--- src/rtl/fifo_pkg.sv ---
// Shared definitions for the synchronous FIFO and its burst reader:
// default widths, reader state encodings and a skid-buffer occupancy helper.
package fifo_pkg;

  localparam int FIFO_DATA_WIDTH = 8;
  localparam int FIFO_LEN_WIDTH  = 8;

  typedef enum logic [1:0] {
    FBR_IDLE = 2'd0,
    FBR_READ = 2'd1,
    FBR_DONE = 2'd2
  } fbr_state_e;

  // Skid-buffer occupancy once this cycle's push and pop have landed.
  function automatic logic [1:0] fbr_next_occ(input logic [1:0] occ,
                                              input logic       push,
                                              input logic       pop);
    return occ + {1'b0, push} - {1'b0, pop};
  endfunction

endpackage

--- src/rtl/fifo_skid_buf.sv ---
// Two-entry skid buffer of {last, data} words between the FIFO read port and the stream.
// Flush drops every buffered word; the head entry is always visible on head_data_o.
module fifo_skid_buf
  import fifo_pkg::*;
#(
  parameter int WIDTH = FIFO_DATA_WIDTH + 1
) (
  input  logic             clk,
  input  logic             reset_n,
  input  logic             flush_i,
  input  logic             push_i,
  input  logic [WIDTH-1:0] push_data_i,
  input  logic             pop_i,
  output logic [WIDTH-1:0] head_data_o,
  output logic [1:0]       occupancy_o
);

  logic [WIDTH-1:0] mem_q [2];
  logic             wr_ptr_q;
  logic             rd_ptr_q;
  logic [1:0]       cnt_q;

  // Storage, pointers and occupancy; the caller never pushes when full or pops when empty.
  always_ff @(posedge clk or negedge reset_n) begin
    if (!reset_n) begin
      mem_q[0] <= '0;
      mem_q[1] <= '0;
      wr_ptr_q <= 1'b0;
      rd_ptr_q <= 1'b0;
      cnt_q    <= 2'd0;
    end else if (flush_i) begin
      wr_ptr_q <= 1'b0;
      rd_ptr_q <= 1'b0;
      cnt_q    <= 2'd0;
    end else begin
      if (push_i) begin
        mem_q[wr_ptr_q] <= push_data_i;
        wr_ptr_q        <= ~wr_ptr_q;
      end
      if (pop_i) begin
        rd_ptr_q <= ~rd_ptr_q;
      end
      cnt_q <= fbr_next_occ(cnt_q, push_i, pop_i);
    end
  end

  assign head_data_o = mem_q[rd_ptr_q];
  assign occupancy_o = cnt_q;

endmodule

--- src/rtl/fifo_burst_reader.sv ---
// Burst reader: on start, pops exactly burst_len words from the synchronous FIFO and streams them
// with a last marker. Macro FIFO_BURST_READER_TIMEOUT_EN adds an empty-FIFO timeout (err_timeout).
module fifo_burst_reader
  import fifo_pkg::*;
#(
  parameter int DATA_WIDTH     = FIFO_DATA_WIDTH,
  parameter int LEN_WIDTH      = FIFO_LEN_WIDTH,
  parameter int TIMEOUT_CYCLES = 255
) (
  input  logic                  clk,
  input  logic                  reset_n,
  input  logic                  start,
  input  logic [LEN_WIDTH-1:0]  burst_len,
  output logic                  busy,
  output logic                  done,
  output logic                  fifo_en_read,
  input  logic                  fifo_empty,
  input  logic [DATA_WIDTH-1:0] fifo_data_out,
  output logic                  m_valid,
  input  logic                  m_ready,
  output logic [DATA_WIDTH-1:0] m_data,
  output logic                  m_last,
  output logic                  err_timeout
);

  localparam logic [LEN_WIDTH-1:0] LEN_ONE = LEN_WIDTH'(1);

  fbr_state_e           state_q, state_d;
  logic [LEN_WIDTH-1:0] issue_cnt_q, issue_cnt_d;
  logic [LEN_WIDTH-1:0] beat_cnt_q, beat_cnt_d;
  logic                 inflight_q;
  logic                 inflight_last_q;
  logic [1:0]           occ_s;
  logic [DATA_WIDTH:0]  head_s;
  logic                 pop_s;
  logic                 slot_free_s;
  logic                 rd_en_s;
  logic                 flush_s;
  logic                 timeout_hit_s;

  assign pop_s       = m_valid && m_ready;
  assign slot_free_s = (fbr_next_occ(occ_s, inflight_q, pop_s) < 2'd2);

  // Next-state and read-issue decode; completion takes priority over a same-cycle timeout.
  always_comb begin
    state_d     = state_q;
    issue_cnt_d = issue_cnt_q;
    beat_cnt_d  = beat_cnt_q;
    rd_en_s     = 1'b0;
    flush_s     = 1'b0;
    case (state_q)
      FBR_IDLE: begin
        if (start) begin
          if (burst_len != '0) begin
            state_d     = FBR_READ;
            issue_cnt_d = burst_len;
            beat_cnt_d  = burst_len;
          end else begin
            state_d = FBR_DONE;
          end
        end else begin
          state_d = FBR_IDLE;
        end
      end
      FBR_READ: begin
        rd_en_s = !fifo_empty && (issue_cnt_q != '0) && slot_free_s;
        if (rd_en_s) begin
          issue_cnt_d = issue_cnt_q - LEN_ONE;
        end else begin
          issue_cnt_d = issue_cnt_q;
        end
        if (pop_s && (beat_cnt_q != '0)) begin
          beat_cnt_d = beat_cnt_q - LEN_ONE;
        end else begin
          beat_cnt_d = beat_cnt_q;
        end
        if (pop_s && (beat_cnt_q == LEN_ONE)) begin
          state_d = FBR_DONE;
        end else if (timeout_hit_s) begin
          state_d = FBR_DONE;
          flush_s = 1'b1;
        end else begin
          state_d = FBR_READ;
        end
      end
      FBR_DONE: state_d = FBR_IDLE;
      default:  state_d = FBR_IDLE;
    endcase
  end

  // State, counters and the one-deep record of the read issued last cycle.
  always_ff @(posedge clk or negedge reset_n) begin
    if (!reset_n) begin
      state_q         <= FBR_IDLE;
      issue_cnt_q     <= '0;
      beat_cnt_q      <= '0;
      inflight_q      <= 1'b0;
      inflight_last_q <= 1'b0;
    end else begin
      state_q         <= state_d;
      issue_cnt_q     <= issue_cnt_d;
      beat_cnt_q      <= beat_cnt_d;
      inflight_q      <= rd_en_s;
      inflight_last_q <= rd_en_s && (issue_cnt_q == LEN_ONE);
    end
  end

`ifdef FIFO_BURST_READER_TIMEOUT_EN
  localparam int                 TO_W    = $clog2(TIMEOUT_CYCLES + 1);
  localparam logic [TO_W-1:0]    TO_LAST = TO_W'(TIMEOUT_CYCLES - 1);
  localparam logic [TO_W-1:0]    TO_ONE  = TO_W'(1);

  logic [TO_W-1:0] to_cnt_q, to_cnt_d;
  logic            err_q, err_d;
  logic            empty_wait_s;

  assign empty_wait_s  = (state_q == FBR_READ) && fifo_empty && (issue_cnt_q != '0);
  assign timeout_hit_s = empty_wait_s && (to_cnt_q == TO_LAST);

  // Consecutive-empty counter and sticky error, cleared by the next accepted start.
  always_comb begin
    to_cnt_d = '0;
    err_d    = err_q;
    if (empty_wait_s && !timeout_hit_s) begin
      to_cnt_d = to_cnt_q + TO_ONE;
    end else begin
      to_cnt_d = '0;
    end
    if ((state_q == FBR_IDLE) && start) begin
      err_d = 1'b0;
    end else if (timeout_hit_s) begin
      err_d = 1'b1;
    end else begin
      err_d = err_q;
    end
  end

  // Timeout registers.
  always_ff @(posedge clk or negedge reset_n) begin
    if (!reset_n) begin
      to_cnt_q <= '0;
      err_q    <= 1'b0;
    end else begin
      to_cnt_q <= to_cnt_d;
      err_q    <= err_d;
    end
  end

  assign err_timeout = err_q;
`else
  assign timeout_hit_s = 1'b0;
  assign err_timeout   = 1'b0;
`endif

  // A flush also discards the word arriving from the FIFO this cycle.
  fifo_skid_buf #(
    .WIDTH(DATA_WIDTH + 1)
  ) u_skid (
    .clk         (clk),
    .reset_n     (reset_n),
    .flush_i     (flush_s),
    .push_i      (inflight_q && !flush_s),
    .push_data_i ({inflight_last_q, fifo_data_out}),
    .pop_i       (pop_s),
    .head_data_o (head_s),
    .occupancy_o (occ_s)
  );

  assign m_valid      = (occ_s != 2'd0);
  assign m_data       = head_s[DATA_WIDTH-1:0];
  assign m_last       = m_valid && head_s[DATA_WIDTH];
  assign busy         = (state_q == FBR_READ);
  assign done         = (state_q == FBR_DONE);
  assign fifo_en_read = rd_en_s;

endmodule
--- config.mk ---
export PLATFORM = asap7
export DESIGN_NAME = fifo_burst_reader
export DESIGN_NICKNAME = d
export VERILOG_FILES = /design/src/rtl/fifo_pkg.sv /design/src/rtl/fifo_skid_buf.sv /design/src/rtl/fifo_burst_reader.sv
export SDC_FILE = /design/constraint.sdc
export NUM_CORES = 1
export LEC_CHECK = 0
export ABC_AREA = 1
export BUFFER_PORTS_ARGS = -buffer_cell BUFx3_ASAP7_75t_R
export CORE_AREA = 1.5 1.5 17.8 9.9
export CORNER = BC
export DETAILED_ROUTE_END_ITERATION = 8
export DIE_AREA = 0 0 19.3 11.4
export GPL_ROUTABILITY_DRIVEN = 0
export PLACE_DENSITY = 0.59
export SLEW_MARGIN = 10
export SYNTH_ARGS = -nofsm -noshare
export SYNTH_HDL_FRONTEND = slang
export SYNTH_SLANG_ARGS = --single-unit
--- constraint.sdc ---
# times in ps, capacitances in fF
create_clock -name clk -period 520 [get_ports clk]
set_clock_uncertainty 20 [all_clocks]
set_input_delay 78 -clock clk [delete_from_list [all_inputs] [get_ports clk]]
set_output_delay 78 -clock clk [all_outputs]
set_load 0.5 [all_outputs]
==> results of run 1 <==
per-layer routing:
layer	track usage	vias up	share of wire
M7	0	-	0
M6	0	0	0
M1	-	992	-
M3	0.0731	105	0.45
M4	0.0161	25	0.073
M2	0.102	1400	0.44
M5	0.0125	0	0.033
where the power goes:
group	internal, mW	switching, mW
clock	0.0389	0.0451
combinational	0.230	0.260
sequential	0.202	0.0710
total	0.471	0.376
Yosys cell counts, types with 2 or more instances:
cell	count	area (um2)
AND2x2	17	1.49
AND3x1	5	0.437
AND4x1	2	0.204
AO21x1	12	1.05
AOI21x1	15	1.75
BUFx2	9	0.656
BUFx6f	2	0.292
DFFASRHQNx1	42	15.9
INVx1	23	1.01
INVx2	2	0.117
INVx3	3	0.219
NAND2x1	54	4.72
NAND2x2	6	0.875
NAND3x1	9	1.44
NAND3x2	2	0.583
NOR2x1	23	2.01
OA21x2	16	1.63
OAI21x1	20	2.33
OR2x2	2	0.175
OR4x1	3	0.306
XNOR2x2	2	0.321
XOR2x2	5	0.802
through the flow:
step / setup WS [ps] / instance area [um2] / utilization / total power [mW]
floorplan: 269 / 40.8 / - / 0.700
global placement: 213 / 44.5 / 0.338 / 0.769
detailed placement: 211 / 44.5 / 0.338 / 0.771
CTS: 170 / 45.4 / 0.345 / 0.854
global route: 162 / 45.4 / 0.345 / 0.884
finish: 173 / 45.4 / 0.345 / 0.846
flip-flops by register name, summed over array words and instances (netlist names):
| signal | count |
|---|---|
| inflight_q | 1 |
| u_skid.occupancy_o | 2 |
| u_skid.mem_q | 18 |
| u_skid.rd_ptr_q | 1 |
| issue_cnt_q | 8 |
| state_q | 2 |
| inflight_last_q | 1 |
| u_skid.wr_ptr_q | 1 |
| beat_cnt_q | 8 |
worst paths after layout:
path / to / cells past startpoint / slack [ps]
max in group asynchronous: u_skid.mem_q[4] / 1 / 428
min in group asynchronous: issue_cnt_q[0] / 1 / 22
min reg2reg: u_skid.mem_q[17] / 1 / 19
max: fifo_en_read / 7 / 173
min: u_skid.mem_q[17] / 1 / 19
max reg2reg: beat_cnt_q[5] / 8 / 223
area by class of cell:
| cell class | count | area (um2) | area share |
|---|---|---|---|
| Tie cell | 43 | 1.88 | 0.0414 |
| Timing Repair Buffer | 33 | 2.89 | 0.0636 |
| Clock inverter | 2 | 0.190 | 0.00417 |
| Clock buffer | 6 | 0.744 | 0.0164 |
| Tap cell | 60 | 1.75 | 0.0385 |
| Inverter | 28 | 1.34 | 0.0295 |
| Sequential cell | 42 | 15.9 | 0.351 |
| Multi-Input combinational cell | 198 | 20.7 | 0.456 |
cell families (layout without fill, tap and decap cells):
| group | Yosys count | in the layout |
|---|---|---|
| AOI/OAI and AO/OA | 65 | 65 |
| xor gates and xnor gates | 7 | 7 |
| buffers and inverters | 39 | 69 |
| DFF | 42 | 42 |
| other | 2 | 43 |
| and+or+nand+nor | 126 | 126 |
critical path, delay by kind of cell (launching register included):
kind / cells / cell delay [ps]
compound gates: 2 / 53
flops: 1 / 44
buf+inv: 3 / 41
simple gates: 2 / 62
==> summary.md, run 1 <==
* completed — run status
* 0 — count of maximum capacitance violations
* 30 — Rows
* 6.12 — routed vias/inst
* 404 — Cells after DPL
* 0.281 — proportion of layout cells with a drive suffix above 1
* 422 ps — worst path required time
* 249 ps — signal arrival time at the worst endpoint
* 18.9 ps — Post-Route Hold Slack
* NAND2x1, DFFASRHQNx1, TIEHIx1, BUFx3 — commonest cells after routing, fill and taps aside
* 2347 — vias in the first global route
* 0.179 — fraction of the mapped netlist area in compound gates
* 0 — hold bufs inserted after CTS
* flop — startpoint type of the worst setup path
* 321 um — post-route M2 wirelength
* 18600 nW/um2 — power per unit of standard cell area
* 1180 um — global-route wire length before repair
* 68 — initial DRC count
* 347 ps — min Tclk post-route
* 22 — CP Max Fanout
* 5 — Num CTS Buffers
* 29 — library cells used by synthesis
* 1.76 um — average wire length per cell after detail routing
* 42 — number of sinks driven by the clock tree
* BUFx4 — root buffer selected by CTS
* 0.296 — starting density of the core
* 35 — num ports
* 1.00 — post-synthesis async set-or-reset flop share
* 20 ps — clock slew at the register clock pins of the worst setup and hold paths
* 33 — input/output buffers
* 0 — count of endpoints failing setup in the final report
* 53 um — M4 WL
* 327 um — Detail Route M3 WL
* 0.0288 — post-synthesis share of cell area spent on xor and xnor gates
* 16.4% — area grow syn2layout
* 0.323 — simple-gate portion of the synthesized area
* 0.667 — share of the cycle needed by the critical path after routing
* 3 — number of search-and-repair iterations in the first detailed-routing pass
* 0.0415 — Global Route Usage Sum
* DFFASRHQNx1 — Top FF cell, synth
* 0 — synthesized-area fraction occupied by adder cells
* 0 — setup fix buffers added after clock tree synthesis
* 11.4 um — die extent in y
* 1 — yosys warns
* simple AND/OR/NAND/NOR gates — main combinational cell family by area after synthesis
* 0.139 um2 — average cell area after synthesis
* 48 ps — CP peak stage delay
* 220 um2 — Die ar.
* 0 ps — final sum of negative setup slack
* AND2x2 — cell with the biggest individual delay on the critical path
* 372 — number of nets in the finished design
* flop to output pin — type of the worst setup path
* 0.637 — Relative slew margins
* flop to flop — worst min-delay path class
* inflight_last_q — hold_sp
* 43 — maximum number of pins on one net before global-route repair
* 2 — H-Tree Level Count
* 0 — final antenna diode count
* 0 — total global routing overflow
* 132 um2 — area of the core
* 19.3 um — width of the die
* 0.408 — proportion of synthesized chip area in sequential cells
* no — unrepaired setup endpoints after global routing
* built — clock tree from TritonCTS
* 42 — number of synthesized register bits
* 646 — Fill cells
* 0 — final-report hold violation count
* 2522 — vias
* 2880 MHz — Max Freq
* 2 — largest buffer count on any clock path
* 727 um — Post-Route WL
* state_q[0] — Crit Reg-Reg Startpoint
* 412 — final cell count without fillers
* 541 um — placed wire-length estimate
* 0 — max-slew violation count
* 23.5 nW — leakage power total
* state_q[0] — timing startpoint of the critical path
* NAND2x1 — leading cell type in the layout, fill and taps excluded
* output pin — critical path endpoint category
* 0 — post-route ant nets
* 281 — number of standard cells after synthesis
* 116 ps — slew at the pin closest to its max-slew limit
* 0 — remaining design rule violation count
* 4.63 mV — worst IR drop on VDD
* INVx1 > AND2x2 > NAND2x1 > AOI21x1 > OAI21x1 > INVx3 > BUFx3 — worst-path cell chain
* 39.0 um2 — Syn Std Cell Area
* 44 ps — clock insertion delay at the later pin of the skew report
* 0 — quantity of gates resized following cts
Note: power is estimated with default switching activity, not from simulation.
==> run 2, diff against run 1 <==
- PLACE_DENSITY: 0.59 -> 0.61
- clock period: 520 -> 304 ps (I/O delays scaled with it)
==> summary.md, run 2 (same netlist as run 1, synthesis figures left out) <==
* 387 — number of nets in the finished design, +4.0%
* 0 — remaining design rule violation count, unchanged
* 10.3 mV — worst IR drop on VDD, +120%
* 18 — number of flip-flops in the largest register, unchanged
* 0 — count of maximum capacitance violations, unchanged
* 24.5 nW — leakage power total, +4.0%
* 0.633 — Relative slew margins, -0.00470
* 50 — initial DRC count, -26%
* fifo_en_read — capture point of the critical path
* 0 ps — final sum of negative setup slack, unchanged
* 35 — num ports, unchanged
* 352 um — Detail Route M3 WL, +7.6%
* 319 um — post-route M2 wirelength, -0.62%
* 19.3 um — width of the die, unchanged
* beat_cnt_q[5] — R2R Path End
* 49 um — M4 WL, -7.5%
* 62 ps — CP peak stage delay, +13 ps
* 78.8 ps — worst slack at placement, -132 ps
* 30 — Rows, unchanged
* 8 — depth of the worst register-to-register path, unchanged
* 132 um2 — area of the core, unchanged
* 3 — number of search-and-repair iterations in the first detailed-routing pass, unchanged
* 19 ps — clock slew at the register clock pins of the worst setup and hold paths, about the same
* 19.4% — area grow syn2layout
* 0 — quantity of gates resized following cts, unchanged
* 0.0424 — Global Route Usage Sum, +0.000875
* 0.313 — part of the total power dissipated in sequential elements, -0.009
* 0.648 mW — net switching component of the power, +72%
* 44.9 um2 — Post-Place Cell Area, +0.98%
* 2393 — vias in the first global route, +2.0%
* built — clock tree from TritonCTS
* u_skid.mem_q — register ranked first by flip-flop count
* output pin — critical path endpoint category
* 748 um — Post-Route WL, +2.9%
* 5 — CP Max Fanout, -77%
* 0.296 — starting density of the core, unchanged
* NAND3x2 > NOR2x1 > AOI21x1 > OAI21x1 > INVx3 > BUFx3 — worst-path cell chain
* flip-flops — gate family responsible for the most delay along the worst path
* 43 — maximum number of pins on one net before global-route repair, unchanged
* 0.816 mW — internal power, +73%
* 75 ps — register-to-register setup slack, -148 ps
* flop to output pin — type of the worst setup path
* NAND2x1, DFFASRHQNx1, TIEHIx1, BUFx3 — commonest cells after routing, fill and taps aside
* 2 — largest buffer count on any clock path, unchanged
* NAND2x1 — leading cell type in the layout, fill and taps excluded
* 42 — number of sinks driven by the clock tree, unchanged
* BUFx4 — root buffer selected by CTS
* state_q[0] — Crit Reg-Reg Startpoint
* 0.354 — core occupancy in the finished layout, +0.00875
* 46.6 um2 — area of all placed cells without fillers, +2.5%
* 0.891 — share of the cycle needed by the critical path after routing
* 0.589 — combinational share of power, +0.010
* 205 ps — signal arrival time at the worst endpoint, -43 ps
* 0.098 — proportion of power drawn by the clock network, about the same
* 2621 — vias, +3.9%
* 33 — input/output buffers, unchanged
* 0 — post-route ant nets, unchanged
* 220 um2 — Die ar., unchanged
* 2 — H-Tree Level Count, unchanged
* 563 um — placed wire-length estimate, +4.1%
* 0 — total global routing overflow, unchanged
* 5 — Num CTS Buffers, unchanged
* 0 — final-report hold violation count, unchanged
* 43 ps — clock insertion delay at the later pin of the skew report, about the same
* 33.1 ps — final critical-path setup slack, -140 ps
* 2 — crit path buf inv count, -1
* 6.14 — routed vias/inst, +0.27%
* 0.311 — proportion of layout cells with a drive suffix above 1, +0.0294
* no — unrepaired setup endpoints after global routing
* completed — run status
* DFFASRHQNx1 — cell with the biggest individual delay on the critical path
* 31400 nW/um2 — power per unit of standard cell area, +69%
* 11.4 um — die extent in y, unchanged
* 1200 um — global-route wire length before repair, +1.2%
* 0 — final antenna diode count, unchanged
* u_skid.mem_q: 18 flops, beat_cnt_q: 8 flops, issue_cnt_q: 8 flops — largest registers
* 6 — Levels on crit path, -1
* 271 ps — min Tclk post-route
* flop — startpoint type of the worst setup path
* issue_cnt_q[0] — timing startpoint of the critical path
* 0.443 — fraction of power spent switching nets, -0.00129
* 1.75 um — average wire length per cell after detail routing, -0.73%
* input port to asynchronous set/reset pin — worst min-delay path class
* 238 ps — worst path required time, -184 ps
* 118 ps — slew at the pin closest to its max-slew limit, +1.50 ps
* 0 — count of endpoints failing setup in the final report, unchanged
* 3690 MHz — Max Freq
* 0 — max-slew violation count, unchanged
## run 2: worst min path at each step
stage                           from                to  slack, ps
floorplan                    reset_n     beat_cnt_q[0]          9
global placement     inflight_last_q  u_skid.mem_q[17]         19
detailed placement   inflight_last_q  u_skid.mem_q[17]         20
CTS                 fifo_data_out[3]  u_skid.mem_q[12]          5
global route        fifo_data_out[4]   u_skid.mem_q[4]          3
finish                       reset_n    issue_cnt_q[1]          4
## run 2: timing repair
action                                 in CTS  in global routing
endpoints found under the hold margin      59                  0
setup buffers                               0                  0
hold buffers                               10                  0
## run 2: per-stage QoR
stage                     power (mW)  hold WS, ps  cells
after detailed placement        1.33         20.0    409
after floorplan                 1.20         8.70    322
final                           1.46         4.23    427
after CTS                       1.48         4.68    427
after global routing            1.53         2.77    427
after global placement          1.33         18.8    409
## run 2: cell type report
type                            instances  area, um2
Fill cell                             627       85.1
Multi-Input combinational cell        198       20.7
Sequential cell                        42       15.9
Timing Repair Buffer                   48       4.05
Tie cell                               43       1.88
Tap cell                               60       1.75
Inverter                               28       1.34
Clock buffer                            6      0.744
Clock inverter                          2      0.175
## run 2: routing by layer
layer  global-route usage  up-vias  part of all wire
M7                      0        -                 0
M6                      0        0                 0
M5                 0.0142        0             0.036
M4                 0.0172       24             0.066
M3                 0.0798       97              0.47
M2                 0.0961     1478              0.43
M1                      -     1022                 -
## run 2: power groups by stage
stage	logic [mW]	clock network, mW	registers, mW
2_1_floorplan	0.743	0	0.456
6_report	0.863	0.143	0.458
5_1_grt	0.908	0.153	0.466
3_3_place_gp	0.864	0	0.464
4_1_cts	0.872	0.147	0.459
3_5_place_dp	0.865	0	0.465
==> run 3, diff against run 2 <==
- CORE_AREA: 1.5 1.5 17.8 9.9 -> 1.5 1.5 16.6 9.3
- DIE_AREA: 0 0 19.3 11.4 -> 0 0 18.1 10.8
- PLACE_DENSITY: 0.61 -> 0.67
==> summary.md, run 3 (same netlist as run 1, synthesis figures left out) <==
* completed — run status
* 28 — Rows, -6.7%
* 0 — total global routing overflow, unchanged
* flop — startpoint type of the worst setup path
* 43 — maximum number of pins on one net before global-route repair, unchanged
* 1.46 mW — total chip power, -0.44%
* built — clock tree from TritonCTS
* 5 — CP Max Fanout, unchanged
* BUFx4 — root buffer selected by CTS
* 114 um2 — area of the core, -13%
* M2 — peak-usage layer in the global routing report
* 209 ps — signal arrival time at the worst endpoint, +4 ps
* 0.085 — proportion of power drawn by the clock network, -0.013
* 24.3 nW — leakage power total, -0.64%
* 0 — count of maximum capacitance violations, unchanged
* 1220 um — global-route wire length before repair, +2.3%
* 584 um — placed wire-length estimate, +3.7%
* u_skid.mem_q — register ranked first by flip-flop count
* 0.138 — global routing usage on M2, +0.0422
* 0.599 — combinational share of power, +0.010
* 42 — number of sinks driven by the clock tree, unchanged
* 0.0752 — M3 routing resource usage after global routing, -0.00461
* 17 ps — clock slew at the register clock pins of the worst setup and hold paths, -2 ps
* u_skid.mem_q: 18 flops, beat_cnt_q: 8 flops, issue_cnt_q: 8 flops — largest registers
* 2666 — vias, +1.7%
* 18.1 um — width of the die, -6.2%
* 35 — num ports, unchanged
* 0.446 — fraction of power spent switching nets, +0.00335
* 0.650 mW — net switching component of the power, +0.31%
* 0.309 — proportion of layout cells with a drive suffix above 1, -0.00188
* 0 — setup fix buffers added after clock tree synthesis, unchanged
* 0.0134 — M4 demand-to-capacity share in global routing, -0.00376
* 0 — final antenna diode count, unchanged
* 31500 nW/um2 — power per unit of standard cell area, +0.15%
* 75.2 ps — worst slack at placement, -3.58 ps
* 0.365 ps — Post-Route Hold Slack, -3.87 ps
* 275 ps — min Tclk post-route, +4.06 ps
* 0.904 — share of the cycle needed by the critical path after routing, +0.0134
* 2425 — vias in the first global route, +1.3%
* 5 — Num CTS Buffers, unchanged
* 0 — count of endpoints failing setup in the final report, unchanged
* 0.316 — part of the total power dissipated in sequential elements, +0.003
* 0 — final-report hold violation count, unchanged
* 0 — remaining design rule violation count, unchanged
* 6.32 — routed vias/inst, +2.9%
* 1.80 um — average wire length per cell after detail routing, +2.5%
* output pin — critical path endpoint category
* 0.342 — starting density of the core, +0.0462
* flop to output pin — type of the worst setup path
* 387 — number of nets in the finished design, unchanged
* 0 — quantity of gates resized following cts, unchanged
* 0 — max-slew violation count, unchanged
* 2 — H-Tree Level Count, unchanged
* 35 — initial DRC count, -30%
* 33 — input/output buffers, unchanged
* 10 — hold bufs inserted after CTS, unchanged
* 29.1 ps — final critical-path setup slack, -4.06 ps
* 238 ps — worst path required time, about the same
* 0 ps — final sum of negative setup slack, unchanged
* 0.807 mW — internal power, -1.0%
* input port to asynchronous set/reset pin — worst min-delay path class
* 0.0498 — Global Route Usage Sum, +0.00746
* 43 ps — clock insertion delay at the later pin of the skew report, about the same
* 3640 MHz — Max Freq, -1.5%
* 0.626 — Relative slew margins, -0.00690
* 0 — post-route ant nets, unchanged
* 10.8 um — die extent in y, -5.3%
* 195 um2 — Die ar., -11%
* NAND2x1 — leading cell type in the layout, fill and taps excluded
* no — unrepaired setup endpoints after global routing
* 120 ps — slew at the pin closest to its max-slew limit, +2.21 ps
* 18.7% — area grow syn2layout
* 758 um — Post-Route WL, +1.3%
* 4 — number of search-and-repair iterations in the first detailed-routing pass, +1
* 2 — largest buffer count on any clock path, unchanged
* 73 ps — register-to-register setup slack, -2 ps
* NAND2x1, DFFASRHQNx1, TIEHIx1, BUFx3 — commonest cells after routing, fill and taps aside
* 5.71 mV — worst IR drop on VDD, -44%
* 18 — number of flip-flops in the largest register, unchanged
run 3: cell count changes in the layout (fill, tap and decap cells not counted), sizes merged:
| cell | delta |
|---|---|
| INV | -1 |
run 3: per-stage QoR:
stage                      util  instance area, um2  instances
after floorplan               -                40.8        322
after global placement    0.393                44.8        405
after detailed placement  0.393                44.8        405
after CTS                 0.406                46.3        422
after global routing      0.406                46.3        422
final                     0.406                46.3        422
run 3: final timing paths:
path | startpoint | to | cells after the start
worst max register to register | issue_cnt_q[0] | issue_cnt_q[1] | 7
max in group asynchronous | reset_n | u_skid.mem_q[8] | 2
min in group clk | burst_len[5] | beat_cnt_q[5] | 4
worst min-delay path | reset_n | u_skid.mem_q[16] | 2
worst min register to register | inflight_last_q | u_skid.mem_q[17] | 1
worst max-delay path | issue_cnt_q[0] | fifo_en_read | 6
run 3: cell type report:
type / count / area (um2)
clock inverters: 1 / 0.0729
flip-flops and latches: 42 / 15.9
repair buffers: 48 / 4.05
multi-input cells: 198 / 20.7
clock buffers: 6 / 0.685
inverters: 28 / 1.34
fillers: 588 / 67.6
tie cells: 43 / 1.88
well taps: 56 / 1.63
run 3: critical path, stage by stage, from the launching register on:
cell and delay, ps:
DFFASRHQNx1 62, NAND3x2 28, NOR2x1 21, AOI21x1 16
OAI21x1 16, INVx3 9, BUFx3 12
run 3: power groups by stage:
| stage | sequential, mW | clock, mW | combinational [mW] |
|---|---|---|---|
| after detailed placement | 0.466 | 0 | 0.869 |
| after floorplan | 0.456 | 0 | 0.743 |
| final | 0.460 | 0.123 | 0.873 |
| after global placement | 0.465 | 0 | 0.865 |
| after CTS | 0.461 | 0.126 | 0.876 |
| after global routing | 0.468 | 0.133 | 0.917 |
run 3: per-layer routing:
layer | part of all wire | wire length, um | up-vias
M7 | 0 | 0 | -
M6 | 0 | 0 | 0
M5 | 0.042 | 32 | 0
M4 | 0.091 | 69 | 28
M3 | 0.39 | 296 | 150
M2 | 0.47 | 359 | 1467
M1 | - | - | 1021
